[src/rtl/clk_div_monitor.sv]
// Receive-side period/duty monitor for a divided clock, with lock detection and a stall watchdog.
// Optional duty-cycle qualification is enabled by defining DIVMON_DUTY_CHECK_EN.
module clk_div_monitor #(
  parameter int unsigned CNT_W      = 8,
  parameter int unsigned EXP_PERIOD = 5,
  parameter int unsigned TOL        = 0,
  parameter int unsigned LOCK_CNT   = 4
) (
  input  logic             Clk,
  input  logic             rst_n,
  input  logic             clk_in,
  input  logic             clr_err,
  output logic [CNT_W-1:0] period,
  output logic [CNT_W-1:0] high_time,
  output logic             meas_valid,
  output logic             locked,
  output logic             err_sticky,
  output logic             stall
);

  localparam logic [CNT_W-1:0] CNT_MAX = '1;
  localparam logic [CNT_W-1:0] CNT_ONE = {{(CNT_W-1){1'b0}}, 1'b1};
  localparam logic [CNT_W-1:0] CNT_PRE = CNT_MAX - CNT_ONE;

  localparam int unsigned P_LO     = (EXP_PERIOD > TOL) ? (EXP_PERIOD - TOL) : 0;
  localparam int unsigned P_HI_RAW = EXP_PERIOD + TOL;
  localparam int unsigned P_HI     = (P_HI_RAW > (2**CNT_W) - 1) ? ((2**CNT_W) - 1) : P_HI_RAW;
  localparam logic [CNT_W:0] P_LO_W = P_LO[CNT_W:0];
  localparam logic [CNT_W:0] P_HI_W = P_HI[CNT_W:0];
  localparam logic [3:0]     LOCK_W = LOCK_CNT[3:0];

  typedef enum logic [1:0] {
    S_IDLE,
    S_ACQ,
    S_LOCKED
  } state_e;

  state_e           state_q;
  logic             s1_q, s2_q, s3_q;
  logic [CNT_W-1:0] pcnt_q, pcnt_d;
  logic [CNT_W-1:0] period_q;
  logic [3:0]       gcnt_q, gcnt_inc;
  logic             meas_valid_q, locked_q, err_q, stall_q;
  logic             rise, period_ok, duty_ok, good, stall_hit;

  always_comb begin
    rise = s2_q & ~s3_q;

    pcnt_d = pcnt_q;
    if (rise) begin
      pcnt_d = CNT_ONE;
    end else if (pcnt_q != CNT_MAX) begin
      pcnt_d = pcnt_q + CNT_ONE;
    end

    period_ok = ({1'b0, pcnt_q} >= P_LO_W) && ({1'b0, pcnt_q} <= P_HI_W);
    good      = period_ok && duty_ok;
    // pcnt_q one below saturation with no rise means it saturates on this edge
    stall_hit = ~rise && (pcnt_q == CNT_PRE);
    gcnt_inc  = gcnt_q + 4'd1;
  end

`ifdef DIVMON_DUTY_CHECK_EN
  localparam int unsigned H_LO = EXP_PERIOD / 2;
  localparam int unsigned H_HI = (EXP_PERIOD + 1) / 2;
  localparam logic [CNT_W-1:0] H_LO_W = H_LO[CNT_W-1:0];
  localparam logic [CNT_W-1:0] H_HI_W = H_HI[CNT_W-1:0];

  logic [CNT_W-1:0] hcnt_q, hcnt_d;
  logic [CNT_W-1:0] high_q;

  always_comb begin
    hcnt_d = hcnt_q;
    if (rise) begin
      hcnt_d = CNT_ONE;
    end else if (s2_q && (hcnt_q != CNT_MAX)) begin
      hcnt_d = hcnt_q + CNT_ONE;
    end
  end

  always_ff @(posedge Clk or negedge rst_n) begin
    if (!rst_n) begin
      hcnt_q <= '0;
      high_q <= '0;
    end else begin
      hcnt_q <= hcnt_d;
      if (rise && (state_q != S_IDLE)) begin
        high_q <= hcnt_q;
      end
    end
  end

  assign duty_ok   = (hcnt_q >= H_LO_W) && (hcnt_q <= H_HI_W);
  assign high_time = high_q;
`else
  assign duty_ok   = 1'b1;
  assign high_time = '0;
`endif

  always_ff @(posedge Clk or negedge rst_n) begin
    if (!rst_n) begin
      state_q      <= S_IDLE;
      s1_q         <= 1'b0;
      s2_q         <= 1'b0;
      s3_q         <= 1'b0;
      pcnt_q       <= '0;
      period_q     <= '0;
      gcnt_q       <= '0;
      meas_valid_q <= 1'b0;
      locked_q     <= 1'b0;
      err_q        <= 1'b0;
      stall_q      <= 1'b0;
    end else begin
      s1_q         <= clk_in;
      s2_q         <= s1_q;
      s3_q         <= s2_q;
      pcnt_q       <= pcnt_d;
      meas_valid_q <= 1'b0;

      // Clear first so an error set further down on the same edge takes priority
      if (clr_err) begin
        err_q <= 1'b0;
      end

      case (state_q)
        S_IDLE: begin
          if (rise) begin
            state_q <= S_ACQ;
            gcnt_q  <= '0;
            stall_q <= 1'b0;
          end
        end
        S_ACQ, S_LOCKED: begin
          if (rise) begin
            period_q     <= pcnt_q;
            meas_valid_q <= 1'b1;
            if (good) begin
              if (state_q == S_ACQ) begin
                gcnt_q <= gcnt_inc;
                if (gcnt_inc == LOCK_W) begin
                  state_q  <= S_LOCKED;
                  locked_q <= 1'b1;
                end
              end
            end else begin
              state_q  <= S_ACQ;
              gcnt_q   <= '0;
              locked_q <= 1'b0;
              err_q    <= 1'b1;
            end
          end else if (stall_hit) begin
            state_q  <= S_IDLE;
            gcnt_q   <= '0;
            stall_q  <= 1'b1;
            locked_q <= 1'b0;
            err_q    <= 1'b1;
          end
        end
        default: state_q <= S_IDLE;
      endcase
    end
  end

  assign period     = period_q;
  assign meas_valid = meas_valid_q;
  assign locked     = locked_q;
  assign err_sticky = err_q;
  assign stall      = stall_q;

endmodule
[config.mk]
export PLATFORM = ihp-sg13g2
export DESIGN_NAME = clk_div_monitor
export DESIGN_NICKNAME = d
export VERILOG_FILES = /design/src/rtl/clk_div_monitor.sv
export SDC_FILE = /design/constraint.sdc
export NUM_CORES = 1
export LEC_CHECK = 0
export ABC_AREA = 1
export BUFFER_PORTS_ARGS = -buffer_cell sg13g2_buf_2
export CORE_UTILIZATION = 60
export DETAILED_ROUTE_END_ITERATION = 8
export PLACE_DENSITY_LB_ADDON = 0.2
export SETUP_SLACK_MARGIN = 0.4
export SLEW_MARGIN = 20
export SYNTH_ARGS = -nofsm -noshare
export SYNTH_HDL_FRONTEND = slang
export SYNTH_SLANG_ARGS = --single-unit
export TNS_END_PERCENT = 30
[constraint.sdc]
create_clock -name Clk -period 2.3 [get_ports Clk]
set_input_delay 0.115 -clock Clk [delete_from_list [all_inputs] [get_ports Clk]]
set_output_delay 0.115 -clock Clk [all_outputs]
set_load 0.02 [all_outputs]
[ihp-sg13g2_excerpts/config.mk]
# Excerpt of ihp-sg13g2/config.mk
# A value set with ?= is a default, which the design's own settings replace.
export DONT_USE_CELLS += \
sg13g2_lgcp_1 \
sg13g2_sighold \
sg13g2_slgcp_1 \
sg13g2_dfrbp_2
export IO_PLACER_V ?= Metal2
export IO_PLACER_H ?= Metal3
export CORE_MARGIN ?= 17.5
export PLACE_DENSITY ?= 0.65
export MIN_ROUTING_LAYER    ?= Metal2
export MAX_ROUTING_LAYER    ?= Metal5
[ihp-sg13g2_excerpts/tech.lef]
# Excerpt of ihp-sg13g2/lef/sg13g2_tech.lef
LAYER Metal2
  TYPE ROUTING ;
  DIRECTION VERTICAL ;
  PITCH 0.48 ;
  WIDTH 0.20 ;
END Metal2
LAYER Metal3
  TYPE ROUTING ;
  DIRECTION HORIZONTAL ;
  PITCH 0.42 ;
  WIDTH 0.20 ;
END Metal3
LAYER Metal4
  TYPE ROUTING ;
  DIRECTION VERTICAL ;
  PITCH 0.48 ;
  WIDTH 0.20 ;
END Metal4
LAYER Metal5
  TYPE ROUTING ;
  DIRECTION HORIZONTAL ;
  PITCH 0.42 ;
  WIDTH 0.20 ;
END Metal5
# Excerpt of ihp-sg13g2/lef/sg13g2_stdcell.lef
SITE CoreSite
  CLASS CORE ;
  SIZE 0.48 BY 3.78 ;
END CoreSite
[ihp-sg13g2_excerpts/setRC.tcl]
# Excerpt of ihp-sg13g2/setRC.tcl
# kohm/um and pF/um, for estimates until the routed wires are extracted.
set_layer_rc -layer Metal2 -resistance 2.53519E-03 -capacitance 1.69121E-04
set_layer_rc -layer Metal3 -resistance 1.54329E-03 -capacitance 1.82832E-04
set_layer_rc -layer Metal4 -resistance 6.31424E-04 -capacitance 1.66454E-04
set_layer_rc -layer Metal5 -resistance 6.84051E-04 -capacitance 8.57431E-05
set_wire_rc -signal -resistance 2.07259E-03 -capacitance 1.73072E-04
set_wire_rc -clock -resistance 2.48603E-03 -capacitance 1.44812E-04
[ihp-sg13g2_excerpts/cells.lib]
/* Parts of the Liberty data used for synthesis and timing (excerpt, values as in the source). It
   holds, for a selection of cell families, the type with the most total area after synthesis (run
   1). Some cells of the worst setup path after layout (run 1) are included. Some of that path's
   arcs have their delay table, with only the index points near the path's slews and loads.
   Everything else is left out. */
/* ihp-sg13g2/lib/sg13g2_stdcell_typ_1p20V_25C.lib */
library (sg13g2_stdcell_typ_1p20V_25C) {
  delay_model : table_lookup;
  capacitive_load_unit (1,pf);
  leakage_power_unit : "1pW";
  time_unit : "1ns";
  voltage_unit : "1V";
  nom_temperature : 25;
  nom_voltage : 1.2;
  operating_conditions (sg13g2_stdcell_typ_1p20V_25C) {
    process : 1;
    temperature : 25;
    voltage : 1.2;
  }
  lu_table_template (TIMING_DELAY_7x7ds1) {
    variable_1 : input_net_transition;
    variable_2 : total_output_net_capacitance;
  }
  cell (sg13g2_dfrbpq_1) {
    area : 48.9888;
    cell_leakage_power : 510.516;
    pin (Q) {
      direction : "output";
      function : "IQ";
      timing () {
        related_pin : "CLK";
        timing_sense : non_unate;
        timing_type : rising_edge;
        cell_fall (TIMING_DELAY_7x7ds1) {
          index_1 ("0.0186, 0.0966");
          index_2 ("0.0234, 0.039, 0.0648");
          values ( \
            "0.209118, 0.243731, 0.300859", \
            "0.246853, 0.281603, 0.338701" \
          );
        }
      }
    }
    pin (CLK) {
      direction : "input";
      capacitance : 0.00276968;
    }
    pin (D) {
      direction : "input";
      capacitance : 0.00141962;
    }
    pin (RESET_B) {
      direction : "input";
      capacitance : 0.00508666;
    }
    ff (IQ,IQN) {
      clear : "RESET_B'";
      clocked_on : "CLK";
      next_state : "D";
    }
  }
  cell (sg13g2_nand2_1) {
    area : 7.2576;
    cell_leakage_power : 81.2456;
    pin (Y) {
      direction : "output";
      function : "!(A*B)";
      timing () {
        related_pin : "B";
        timing_sense : negative_unate;
        timing_type : combinational;
        cell_rise (TIMING_DELAY_7x7ds1) {
          index_1 ("0.0186, 0.0966");
          index_2 ("0.001, 0.0234");
          values ( \
            "0.0264791, 0.090237", \
            "0.0522366, 0.133473" \
          );
        }
      }
    }
    pin (A) {
      direction : "input";
      capacitance : 0.00288593;
    }
    pin (B) {
      direction : "input";
      capacitance : 0.00297812;
    }
  }
  cell (sg13g2_nand3_1) {
    area : 9.072;
    pin (Y) {
      direction : "output";
      function : "!(A*B*C)";
      timing () {
        related_pin : "A";
        timing_sense : negative_unate;
        timing_type : combinational;
        cell_fall (TIMING_DELAY_7x7ds1) {
          index_1 ("0.0186, 0.0966, 0.174");
          index_2 ("0.001, 0.0234");
          values ( \
            "0.0439296, 0.180243", \
            "0.0694206, 0.217081", \
            "0.0856332, 0.252329" \
          );
        }
      }
      timing () {
        related_pin : "C";
        timing_sense : negative_unate;
        timing_type : combinational;
        cell_fall (TIMING_DELAY_7x7ds1) {
          index_1 ("0.0186, 0.0966, 0.174");
          index_2 ("0.001, 0.0234, 0.039");
          values ( \
            "0.0571511, 0.192513, 0.285443", \
            "0.0828929, 0.223763, 0.317191", \
            "0.099889, 0.250183, 0.344842" \
          );
        }
      }
    }
    pin (A) {
      direction : "input";
      capacitance : 0.00287977;
    }
    pin (B) {
      direction : "input";
      capacitance : 0.00300949;
    }
    pin (C) {
      direction : "input";
      capacitance : 0.00297917;
    }
  }
  cell (sg13g2_nor2_1) {
    area : 7.2576;
    pin (Y) {
      direction : "output";
      function : "!(A+B)";
      timing () {
        related_pin : "A";
        timing_sense : negative_unate;
        timing_type : combinational;
        cell_rise (TIMING_DELAY_7x7ds1) {
          index_1 ("0.0186, 0.0966, 0.174");
          index_2 ("0.001, 0.0234, 0.039");
          values ( \
            "0.0419479, 0.172917, 0.262696", \
            "0.0656106, 0.20404, 0.294121", \
            "0.078468, 0.231196, 0.322426" \
          );
        }
      }
      timing () {
        related_pin : "B";
        timing_sense : negative_unate;
        timing_type : combinational;
        cell_rise (TIMING_DELAY_7x7ds1) {
          index_1 ("0.0966, 0.174");
          index_2 ("0.001, 0.0234");
          values ( \
            "0.0583183, 0.203188", \
            "0.0706742, 0.236449" \
          );
        }
      }
    }
    pin (A) {
      direction : "input";
      capacitance : 0.00304068;
    }
    pin (B) {
      direction : "input";
      capacitance : 0.00291906;
    }
  }
  cell (sg13g2_nor2_2) {
    area : 10.8864;
    pin (Y) {
      direction : "output";
      function : "!(A+B)";
      timing () {
        related_pin : "A";
        timing_sense : negative_unate;
        timing_type : combinational;
        cell_rise (TIMING_DELAY_7x7ds1) {
          index_1 ("0.0966, 0.174, 0.3294");
          index_2 ("0.001, 0.0234");
          values ( \
            "0.0627281, 0.136898", \
            "0.0745904, 0.16073", \
            "0.0886413, 0.198483" \
          );
        }
      }
    }
    pin (A) {
      direction : "input";
      capacitance : 0.00580332;
    }
    pin (B) {
      direction : "input";
      capacitance : 0.00560432;
    }
  }
  cell (sg13g2_o21ai_1) {
    area : 9.072;
    cell_leakage_power : 126.64;
    pin (Y) {
      direction : "output";
      function : "!((A1+A2)*B1)";
    }
    pin (A1) {
      direction : "input";
      capacitance : 0.00337155;
    }
    pin (A2) {
      direction : "input";
      capacitance : 0.0033406;
    }
    pin (B1) {
      direction : "input";
      capacitance : 0.00320963;
    }
  }
}
# Word-level counts from Yosys, hierarchy flattened
# Index checks and enable logic that the tools add are counted.
[totals]
regBits = 29
in_bits = 4
out_inout_bits = 20
elab_cells = 74
[op_classes]
addsub = 2
order_cmp = 2
eq_ne = 13
mux = 31
n_bitwise = 3
reduce_logical = 12
[ops]
columns = ["operator", "count"]
rows = [
  ["$mux W4", 5],
  ["$mux W8", 2],
  ["$reduce_and A4 Y1", 4],
  ["$mux W1", 15],
  ["$mux W2", 6],
  ["$add A8 B1 Y8 const B", 1],
  ["$eq A8 B8 Y1 const B", 1],
  ["$ge A8 B3 Y1 const B", 1],
  ["$le A8 B3 Y1 const B", 1],
  ["$ne A4 B4 Y1 const B", 2],
  ["$ne A8 B8 Y1 const B", 1],
  ["$pmux W4 S2", 1],
  ["$ne A2 B2 Y1 const B", 3],
  ["$ne A3 B2 Y1 const B", 2],
  ["$reduce_bool A2 Y1", 3],
  ["$add A4 B1 Y4 const B", 1],
  ["$eq A4 B3 Y1 const B", 1],
  ["$pmux W2 S2", 1],
  ["$ne A3 B3 Y1 const B", 1],
  ["$eq A2 B1 Y1 const B", 1],
  ["$eq A2 B2 Y1 const B", 1],
  ["$logic_and A1 B1 Y1", 2],
  ["$logic_not A2 Y1", 1],
  ["$not A1 Y1", 2],
  ["other kinds (4)", 4],
]

# Depth between registers and ports, before layout
# Gate-level depths: netlist (run 1).
[depth]
ltp_word = 7
ltp_mapped = 11
depth_no_buf = 11

# Least setup slack after synthesis (run 1)
# Ideal clock, no wire load.
[synth_path]
kind = "reg-to-reg"
from = "register state_q[1]"
to = "register gcnt_q[0]"
setup_time_ns = 0.118
arrival_ns = 0.817
required_time_ns = 2.182
setup_slack_ns = 1.365
path_stages_with_launch = 6
path_buffers = 0
period_less_slack_ns = 0.935
cell_sequence = "dfrbpq_1 xor2_1 nand2_2 nor4_1 nand3_1 nand2_1"
[synth_via]
elab_chain_len = 4
word_cells_on_any_way = 10
cone_classes = "eq/ne: 5; mux: 1; reduce/logical: 4"
[synth_lines]
columns = ["item", "line", "text"]
rows = [
  ["start: declaration", "38", "state_e state_q;"],
  ["start signal: assignment", "102", "state_q <= S_IDLE;"],
  ["start signal: assignment", "128", "state_q <= S_ACQ;"],
  ["start signal: assignment", "141", "state_q <= S_LOCKED;"],
  ["$eq A2 B1 Y1 or $eq A2 B2 Y1 (tied branches)", "125, 138", ""],
  ["$reduce_or A2 Y1", "125", "case (state_q)"],
  ["$ne A4 B4 Y1 (no source line) (tied with other cells)", "n/a", ""],
  ["$reduce_and A4 Y1 (no source line)", "n/a", ""],
  ["end signal: assignment", "139", "gcnt_q <= gcnt_inc;"],
  ["end: declaration", "42", "logic [3:0] gcnt_q, gcnt_inc;"],
]
# Parallel ways exist; a longest one is shown, timed or not.
# A chain may end at the register's enable or synchronous reset.

# Worst setup path in the final report (run 1)
[layout_path]
from = "register pcnt_q[5]"
to = "register gcnt_q[3]"
[layout_via]
elab_chain_len = 5
word_cells_on_any_way = 11
cone_classes = "order compare: 2; eq/ne: 3; mux: 3; reduce/logical: 3"
[layout_lines]
columns = ["item", "line", "text"]
rows = [
  ["start: declaration", "40", "logic [CNT_W-1:0] pcnt_q, pcnt_d;"],
  ["start signal: assignment", "117", "pcnt_q <= pcnt_d;"],
  ["$ge A8 B3 Y1 or $le A8 B3 Y1 (tied branches)", "56", "period_ok = ({1'b0, pcnt_q} >= P_LO_W) && ({1'b0, pcnt_q} <= P_HI_W);"],
  ["$logic_and A1 B1 Y1", "56", ""],
  ["$mux W4", "137", "if (good) begin"],
  ["$mux W4", "134", "if (rise) begin"],
  ["$pmux W4 S2", "125", ""],
]
# Parallel ways exist; a longest one is shown, timed or not.

# The excerpt's cells in the synthesized netlist (run 1)
[synth_cells_by_type]
columns = ["cell_type", "count", "total_area_um2"]
rows = [
  ["dfrbpq_1", 29, 1420.7],
  ["nand2_1", 34, 246.8],
  ["nand3_1", 13, 117.9],
  ["o21ai_1", 12, 108.9],
  ["nor2_1", 12, 87.1],
  ["nor2_2", 1, 10.9],
  ["types not in the excerpt (19)", 55, 528.0],
  ["all cells", 156, 2520.2],
]

# Worst setup path after layout (run 1), arc by arc
# Loads are pin plus wire capacitance. Wire resistance can move a delay away from a plain table lookup.
[layout_launch]
kind = "reg-to-reg"
launch_clock_arrival_ns = 0.2201
[layout_arcs]
columns = ["cell_type", "pins", "edge_in_out", "wire_delay_in_ns", "in_slew_ns", "load_cap_pF", "arc_delay_ns", "out_arrival_ns"]
rows = [
  ["dfrbpq_1", "CLK -> Q", "rise -> fall", 0.0000, 0.0473, 0.0251, 0.2266, 0.4467],
  ["nor2_1", "A -> Y", "fall -> rise", 0.0002, 0.0827, 0.0038, 0.0786, 0.5255],
  ["nand3_1", "A -> Y", "rise -> fall", 0.0000, 0.0550, 0.0209, 0.1812, 0.7067],
  ["nor2_2", "A -> Y", "fall -> rise", 0.0002, 0.1913, 0.0173, 0.1406, 0.8475],
  ["nand3_1", "A -> Y", "rise -> fall", 0.0002, 0.1109, 0.0126, 0.1502, 0.9979],
  ["nor2_1", "B -> Y", "fall -> rise", 0.0001, 0.1430, 0.0058, 0.0991, 1.0972],
  ["nand3_1", "C -> Y", "rise -> fall", 0.0001, 0.0835, 0.0074, 0.1189, 1.2161],
  ["nand2_1", "B -> Y", "fall -> rise", 0.0001, 0.0928, 0.0036, 0.0604, 1.2767],
]
[layout_capture]
arrival_ns = 1.2767
required_time_ns = 2.4018
setup_slack_ns = 1.1251

==> out/qor.yml, run 1 <==
drv_fanout: 0
num_rows: 16
outcome: "complete, no violations"
syn_area_mm2: 0.00252
cts_tree: "built"
grt_max_degree: 9
drv_slew: 0
cts_resized: 0
num_tap_cells: 0
finalNetCount: 190
antenna-diode-count: 0
finalClockSkew_ps: 10.3
hold_viol: 0
dp_slack_ps: 1160
synth_top_area_share_pct: 56.4
finalSetupTns_ps: 0
layout_setup_ws_ps: 1130
ys_ff_latch: 29
seq_area_frac_synth_pct: 56.4
firstDrtPassIters: 4
drv_cap: 0
rsz0062_at_grt: "no"
cts_setup_buffers: 0
nFillCells: 174
wl_um: 3920
gp_congestion: 0.528
hold_buffers: 1
crit_path_end_kind: "flop"
core_area_mm2: 0.00389
fmax_mhz: 851
crit_required_ps: 2400
metal4_wirelength_um: 174
leakage_nw: 84.9
drive_gt1_share_pct: 18.7
worstReg2RegEnd: "gcnt_q[3]"
arrival_ps: 1280
syn-instance-count: 156
crit_fanout: 6
multi_input_area_um2: 911
fin_crit_sh_pct: 51.1
ff_latch_area_mm2: 0.00142
htreeDepth: 3
clock-sinks: 29
synth_flop_cell: "dfrbpq_1"
grt_pass1_vias: 1112
numCtsBuffers: 9
wire_per_inst_um: 20.9
hold_end: "err_sticky"
drc: 0
antenna_found_initial: 0
reg2reg_depth: 7
drt_iter0_markers: 76
via_per_inst: 5.90
synth.area.top_cells: "dfrbpq_1 (56%), nand2_1 (9.8%), nand3_1 (4.7%), o21ai_1 (4.3%), nor2_1 (3.5%)"
ios: 24
synth_cell_types: 25
timing.rr.start: "pcnt_q[5]"
metal2Wirelength_um: 1860
worstHoldStart: "clr_err"
gr-usage-all-layers_pct: 6.07
path_clk_slew_ps: 50
peakVddDrop_v: 0.00282
dpl.hpwl_um: 3060
synthesis.area_per_instance_um2: 16.2
area_growth_pct: 10.4
start_util_pct: 64.8
hp-class: "in2reg"
synth_top_area_cell: "dfrbpq_1"
die_h_um: 99.8
cts_max_path_buffers: 2
max-slew-margin-rel_pct: 91.2
criticalPathCategory: "reg2reg"
clockRootBuffer: "buf_2"
die_w_um: 99.8
ant_nets: 0
vias: 1103
cp-start-kind: "flop"
top_layer: "Metal5"
io_buffer_count: 15
wl_metal3_um: 1870
setup_viol: 0
min_period_ps: 1170
yosysWarnings: 1
worst-r2r-setup-slack_ps: 1130
grt_overflow: 0
power.density_mw_per_mm2: 435
die_area_mm2: 0.00996
hold_depth: 3
grt_pass1_wl_um: 6360
clk_latency_ps: 230
tightest_slew_ps: 221
-- metrics by stage --
| stage | cell area (um^2) | utilization [%] | power, mW | hold WS (ps) | std cells |
|---|---|---|---|---|---|
| after global routing | 2780 | 71.5 | 1.27 | 54.2 | 187 |
| after CTS | 2780 | 71.5 | 1.22 | 76.5 | 187 |
| after detailed placement | 2670 | 68.6 | 1.03 | 188 | 174 |
| final | 2780 | 71.5 | 1.21 | 85.6 | 187 |
| after global placement | 2670 | 68.6 | 1.02 | 185 | 174 |
| after floorplan | 2570 | - | 0.956 | 147 | 163 |
-- final cells by class --
class	count	area share [%]
clock buffers	9	2.93
clock inverters	3	0.587
inverters	17	3.59
multi-input cells	99	32.7
flip-flops and latches	29	51.0
tie cells	8	2.09
repair buffers	22	7.04
-- flip-flops by register name, indices dropped and copies added (netlist names) --
name and count:
err_sticky 1, gcnt_q 4, locked 1, meas_valid 1, pcnt_q 8, period 8, s1_q 1, s2_q 1
s3_q 1, stall 1, state_q 2
-- Yosys cell counts (2+ instances only) --
library cell   n
dfrbpq_1      29
nand2_2        7
buf_1          8
a21oi_1        3
nand2_1       34
xnor2_1        3
inv_1         15
mux2_1         4
a221oi_1       2
nand3_1       13
nand2b_1       2
nor2_1        12
o21ai_1       12
-- kinds of logic (layout without fill, tap and decap cells) --
logic type / after synthesis / count (layout) / share of synthesized area, %
and+or+nand+nor: 73 / 73 / 24.0
xor gates and xnor gates: 4 / 4 / 2.30
buffers and inverters: 27 / 51 / 7.20
AOI/OAI and AO/OA: 18 / 18 / 6.98
DFF: 29 / 29 / 56.4
muxes: 4 / 4 / 2.88
other: 1 / 8 / 0.288
-- worst max-delay path, cell delays in order, from the launching register on --
cell      delay (ps)
dfrbpq_1         230
nor2_1            80
nand3_1          180
nor2_2           140
nand3_1          150
nor2_1           100
nand3_1          120
nand2_1           60
-- worst max-delay path by stage --
stage / end / cells past startpoint / from / slack, ps
3_3_place_gp: state_q[1] / 7 / s2_q / 1210
3_5_place_dp: period[6] / 5 / state_q[1] / 1160
2_1_floorplan: gcnt_q[0] / 5 / state_q[1] / 1370
5_1_grt: pcnt_q[2] / 8 / pcnt_q[0] / 970
4_1_cts: gcnt_q[3] / 7 / pcnt_q[5] / 1140
6_report: gcnt_q[3] / 7 / pcnt_q[5] / 1130
-- layout by cell type, fill, tap and decap left out --
master | synthesis | final
a21oi_1 | 3 | 3
a221oi_1 | 2 | 2
a22oi_1 | 1 | 1
buf_1 | 8 | 6
buf_2 | 1 | 24
dfrbpq_1 | 29 | 29
dlygate4sd3_1 | 0 | 1
inv_1 | 15 | 18
inv_2 | 1 | 1
inv_4 | 1 | 1
mux2_1 | 4 | 4
nand2_1 | 34 | 34
nand2_2 | 7 | 7
nand2b_1 | 2 | 2
nand3_1 | 13 | 13
nand4_1 | 1 | 1
nor2_1 | 12 | 12
nor2_2 | 1 | 1
nor3_1 | 1 | 1
nor3_2 | 1 | 1
nor4_1 | 1 | 1
o21ai_1 | 12 | 12
tielo | 1 | 8
xnor2_1 | 3 | 3
xor2_1 | 1 | 1
-- power by group --
| part | total, mW | switching, mW | internal [mW] |
|---|---|---|---|
| logic | 0.212 | 0.137 | 0.0751 |
| registers | 0.806 | 0.0302 | 0.776 |
| clock network | 0.193 | 0.112 | 0.0804 |
-- per-layer routing --
| metal | GRT usage [%] | vias to the layer above |
|---|---|---|
| Metal5 | 0 | - |
| Metal4 | 0 | 5 |
| Metal3 | 9.80 | 32 |
| Metal2 | 15.1 | 497 |
| Metal1 | - | 569 |
No activity file was read; power rests on OpenSTA's default activity.
==> inputs of run 2 (changes only) <==
ABC_AREA = 0   (was 1)
CORE_UTILIZATION = 50   (was 60)
clock period = 1 ns   (was 2.3 ns; I/O delays follow)
==> run 2 against run 1 <==
The flow now finishes with violations (setup timing). Total power grew to 2.7 times the previous value. Count of clock-buffer cells in the layout is 4 higher. First-iteration DRC count increased by 39%. Area after synthesis increased by 0.43%. Critical path type unchanged. Largest power group unchanged.
==> out/qor.yml, run 2 <==
via_per_inst: 5.71  # -3.1%
syn_area_mm2: 0.00253  # +0.43%
layout_setup_ws_ps: -115  # -1240 ps
wire_per_inst_um: 21.9  # +4.4%
cts_max_path_buffers: 2  # unchanged
crit_fanout: 4  # -2
io_buffer_count: 15  # unchanged
p_total_mw: 3.25  # +170%
hold_viol: 0  # unchanged
drive_gt1_share_pct: 35.9  # +17 points
violations: "setup timing"
clk_latency_ps: 220  # about the same
synthMuxAreaShare_pct: 5.09  # +2.2 points
ios: 24  # unchanged
die_area_mm2: 0.0113  # +13%
crit_path_end_kind: "flop"
hold_slack_ps: 54.9  # -30.7 ps
drv_slew: 0  # unchanged
arrival_ps: 1210  # -70 ps
peakVddDrop_v: 0.00782  # +180%
wl_um: 4750  # +21%
layout_commonest_cell: "buf_1"
cts_tree: "built"
synth_compound_area_share_pct: 10.2  # +3.3 points
ys_ff_latch: 29  # unchanged
crit_required_ps: 1100  # -1300 ps
drv_fanout: 0  # unchanged
grt_overflow: 0  # unchanged
core_area_mm2: 0.00480  # +23%
area_growth_pct: 37.9
final_cell_mix: "buf_1 (38), dfrbpq_2 (19), buf_8 (13), buf_2 (12)"
dpl.hpwl_um: 3410  # +12%
use_metal3_pct: 10.5  # +0.65 points
ant_nets: 0  # unchanged
globalRoutemetal4Util_pct: 0.0877  # +0.088 points
busiest_layer: "Metal2"
leakage_nw: 110  # +30%
yosysWarnings: 1  # unchanged
gp_congestion: 0.531  # +0.64%
grt_pass1_wl_um: 7570  # +19%
post-synth-top-count-cell: "dfrbpq_1"
vias: 1240  # +12%
grt_pass1_vias: 1306  # +17%
num_rows: 18  # +2
path_clk_slew_ps: 40  # about the same
synth_comb_area_leader: "simple AND/OR/NAND/NOR gates"
synth_top_area_share_pct: 56.1  # -0.24 points
synth_cell_types: 28  # +12%
criticalPathCategory: "reg2reg"
die_w_um: 106  # +6.4%
numCtsBuffers: 9  # unchanged
rsz0062_at_grt: "yes"
setup_viol: 8  # +8
seq_area_frac_synth_pct: 56.1  # -0.24 points
gr-usage-all-layers_pct: 6.39  # +0.32 points
nFillCells: 211  # +21%
finalNetCount: 216  # +14%
syn-instance-count: 143  # -8.3%
use_metal2_pct: 15.7  # +0.53 points
synth-xor-area-share_pct: 1.15  # -1.2 points
start_util_pct: 52.7  # -12 points
synth_top_area_cell: "dfrbpq_1"
clockRootBuffer: "buf_4"
die_h_um: 106  # +6.4%
drc: 0  # unchanged
cp-start-kind: "flop"
num_tap_cells: 0  # unchanged
min_period_ps: 1120  # -59.7 ps
drt_iter0_markers: 106  # +39%
synth.area.top_cells: "dfrbpq_1 (56%), mux2_1 (4.3%), a21oi_1 (3.6%), nor3_1 (3.6%), o21ai_1 (3.6%)"
final_area_mm2: 0.00349  # +25%
finalClockSkew_ps: 7.39  # -2.87 ps
fin_crit_sh_pct: 112  # +60 points
synth_flop_cell: "dfrbpq_1"
yosys.area_share.simple_pct: 21.9  # -2.1 points
htreeDepth: 3  # unchanged
dpl_cell_area_mm2: 0.00288  # +7.8%
drv_cap: 0  # unchanged
hp-class: "in2async"
firstDrtPassIters: 4  # unchanged
antenna_found_initial: 0  # unchanged
fmax_mhz: 897  # +5.4%
synthesis.area_per_instance_um2: 17.7  # +9.6%
clock-sinks: 29  # unchanged
synth_common_cells: "dfrbpq_1 (29), nand2_1 (12), nor2_1 (11)"
grt_max_degree: 9  # unchanged
power.density_mw_per_mm2: 932  # +110%
max-slew-margin-rel_pct: 90.9  # -0.30 points
tightest_slew_ps: 228  # +7.49 ps
antenna-diode-count: 0  # unchanged
outcome: "complete, but fails checks"
## run 2: cell count changes in the layout (fill, tap and decap cells not counted), moves of 8 or more
| cell | previous run | this run |
|---|---|---|
| buf_1 | 6 | 38 |
| nand2_1 | 34 | 8 |
| dfrbpq_1 | 29 | 10 |
| dfrbpq_2 | 0 | 19 |
| buf_8 | 0 | 13 |
| buf_2 | 24 | 12 |
| buf_4 | 0 | 9 |
| nand3_1 | 13 | 4 |
| inv_1 | 18 | 10 |
## run 2: worst paths after layout
kind / start / end / slack (ps) / depth (start not counted)
setup / recovery: pcnt_q[4] / gcnt_q[2] / -120 / 6
hold / removal: rst_n / state_q[1] / 50 / 1
setup reg to reg: pcnt_q[4] / gcnt_q[2] / -120 / 6
hold reg to reg: s1_q / s2_q / 210 / 0
max in group asynchronous: rst_n / s2_q / 640 / 2
min in group Clk: s1_q / s2_q / 210 / 0
## run 2: cell families after synthesis
family	Yosys count
xor+xnor	2
compound gates	26
simple gates	60
other cells	1
mux	7
flops	29
buf+inv	18
## run 2: cell type report
type | instances | area, um^2 | share of cell area [%]
clock buffer | 13 | 160 | 4.57
clock inverter | 3 | 16.3 | 0.468
inverter | 8 | 45.4 | 1.30
multi-input combinational | 95 | 1060 | 30.4
sequential | 29 | 1460 | 41.7
tie | 8 | 58.1 | 1.66
timing repair buffer | 61 | 695 | 19.9
## run 2: worst max-delay path, stage by stage, from the launching register on
cell      delay [ps]
dfrbpq_2         190
or4_2            260
nor4_2           190
nand2_2          110
buf_1             90
nor3_2            70
a21o_1            80
## run 2: metal layers
metal / vias up / routed length, um
Metal5: - / 0
Metal4: 0 / 102
Metal3: 19 / 2200
Metal2: 579 / 2440
Metal1: 642 / -
## run 2: timing repair
item,CTS,global route
setup buffers,7,6
setup endpoints to repair,27,36
gates resized for setup,14,36
pin swaps,15,12
endpoints found under the hold margin,2,0
hold buffers,2,0
## run 2: power by group
part	switching, mW	internal, mW	total, mW
combinational	0.291	0.392	0.683
clock	0.293	0.382	0.675
sequential	0.0828	1.81	1.89
## run 2: stage by stage
stage	cells	setup TNS, ps	util [%]	setup WS, ps
final	217	-675	72.7	-115
after global routing	217	-1280	72.7	-175
after CTS	211	-820	66.9	-127
after detailed placement	186	-670	59.9	-182
after global placement	186	-348	59.9	-79.8
after floorplan	150	-93.6	-	-31.2
==> inputs of run 3 (changes only) <==
CORE_ASPECT_RATIO = 1.2   (was default)
==> run 3 against run 2 <==
Core utilization shrank 1.9 points. First-iteration DRC count decreased by 37%. Highest routed layer unchanged. The flow still finishes with violations (setup timing). Total power down 2.5%. Maximum frequency shrank 0.96%. Sequential share of layout area up 0.17 points. Wire length decreased by 1.5%. Final cell count decreased by 0.92%.
==> out/qor.yml, run 3 (synthesized netlist as in run 2, its figures left out) <==
outcome: "complete, but fails checks"
violations: "setup timing"
drive_gt1_share_pct: 31.6  # -4.3 points
criticalPathCategory: "reg2reg"
die_h_um: 113  # +6.4%
cts_max_path_buffers: 2  # unchanged
start_util_pct: 52.1  # -0.67 points
drc: 0  # unchanged
wl_um: 4680  # -1.5%
hp-class: "in2async"
cp-start-kind: "flop"
die_area_mm2: 0.0113  # +0.18%
grt_pass1_wl_um: 7500  # -0.95%
num_rows: 20  # +2
ant_nets: 0  # unchanged
drv_fanout: 0  # unchanged
numCtsBuffers: 9  # unchanged
die_w_um: 100  # -5.8%
layout_commonest_cell: "buf_1"
hold_slack_ps: 74.7  # +19.8 ps
path_clk_slew_ps: 40  # about the same
antenna-diode-count: 0  # unchanged
io_buffer_count: 15  # unchanged
clockRootBuffer: "buf_4"
crit_required_ps: 1110  # about the same
drv_slew: 0  # unchanged
peakVddDrop_v: 0.00516  # -34%
fmax_mhz: 888  # -0.96%
grt_pass1_vias: 1237  # -5.3%
arrival_ps: 1230  # +20 ps
fin_crit_sh_pct: 113  # +1.1 points
max-slew-margin-rel_pct: 90.5  # -0.36 points
finalNetCount: 214  # -0.93%
clk_latency_ps: 220  # about the same
path_cells: "nand3b_1 -> or4_1 -> a221oi_1 -> o21ai_1 -> a21o_1"
min_period_ps: 1130  # +10.8 ps
grt_max_degree: 9  # unchanged
grt_overflow: 0  # unchanged
clock-sinks: 29  # unchanged
area_growth_pct: 36.0
cts_tree: "built"
use_metal2_pct: 17.2  # +1.6 points
setup_viol: 8  # unchanged
crit_fanout: 3  # -1
drv_cap: 0  # unchanged
use_metal3_pct: 8.52  # -1.9 points
busiest_layer: "Metal2"
core_area_mm2: 0.00486  # +1.3%
crit_path_top_delay_cell: "or4_1"
htreeDepth: 3  # unchanged
layout_setup_ws_ps: -126  # -10.8 ps
critPathMaxStageDelay_ps: 230  # -30 ps
via_per_inst: 5.86  # +2.5%
gp_congestion: 0.541  # +1.8%
ios: 24  # unchanged
power.density_mw_per_mm2: 921  # -1.1%
crit_path_end_kind: "flop"
num_tap_cells: 0  # unchanged
vias: 1259  # +1.5%
drt_iter0_markers: 67  # -37%
finalClockSkew_ps: 5.23  # -2.16 ps
gr-usage-all-layers_pct: 6.19  # -0.20 points
final_cell_mix: "buf_1 (38), dfrbpq_1 (18), buf_2 (12), dfrbpq_2 (11)"
tightest_slew_ps: 237  # +8.93 ps
dpl.hpwl_um: 3390  # -0.48%
hold_viol: 0  # unchanged
dp_slack_ps: -131  # +51.2 ps
firstDrtPassIters: 4  # unchanged
wire_per_inst_um: 21.7  # -0.58%
antenna_found_initial: 0  # unchanged
leakage_nw: 112  # +1.8%
rsz0062_at_grt: "yes"
globalRoutemetal4Util_pct: 0  # -0.088 points
## run 3: critical path: cells and delay by family (launching register included)
kind | cells | cell delay [ps]
AO/OA/AOI/OAI | 3 | 440
AND/OR/NAND/NOR | 2 | 380
flip-flops | 1 | 200
## run 3: final cells by class
| cell class | count | area (um^2) |
|---|---|---|
| tie | 8 | 58.1 |
| timing repair buffer | 59 | 660 |
| multi-input combinational | 95 | 1060 |
| inverter | 8 | 45.4 |
| sequential | 29 | 1440 |
| clock buffer | 13 | 160 |
| clock inverter | 3 | 16.3 |
| fill | 233 | 1420 |
## run 3: layer usage
metal / wire, um / vias up
Metal1: - / 632
Metal5: 0 / -
Metal3: 1790 / 34
Metal2: 2690 / 593
Metal4: 196 / 0
## run 3: repair_timing
item	CTS	global route
pin swaps	18	19
hold endpoints to repair	2	0
endpoints found under the setup margin	26	32
resized for setup	17	21
hold buffers	2	0
gates cloned	0	0
setup buffers	5	3
## run 3: power by group
part	switching (mW)	total (mW)	internal [mW]
Sequential	0.0765	1.87	1.80
Combinational	0.285	0.621	0.336
Clock	0.294	0.676	0.382
## run 3: worst paths after layout
kind	start	end	slack (ps)	cells past startpoint
hold reg to reg	s1_q	s2_q	200	0
setup / recovery	pcnt_q[0]	gcnt_q[3]	-130	5
setup reg to reg	pcnt_q[0]	gcnt_q[3]	-130	5
max in group asynchronous	rst_n	pcnt_q[2]	640	2
hold / removal	rst_n	gcnt_q[2]	70	1
min in group Clk	s1_q	s2_q	200	0
## run 3: stage by stage
stage / utilization (%) / total power, mW / TNS (ps) / instance area, um^2 / cells
2_1_floorplan: - / 2.12 / -93.6 / 2600 / 150
3_3_place_gp: 59.6 / 2.32 / -431 / 2900 / 189
3_5_place_dp: 59.6 / 2.33 / -647 / 2900 / 189
4_1_cts: 67.0 / 3.05 / -816 / 3260 / 212
5_1_grt: 70.8 / 3.30 / -1230 / 3440 / 215
6_report: 70.8 / 3.17 / -726 / 3440 / 215
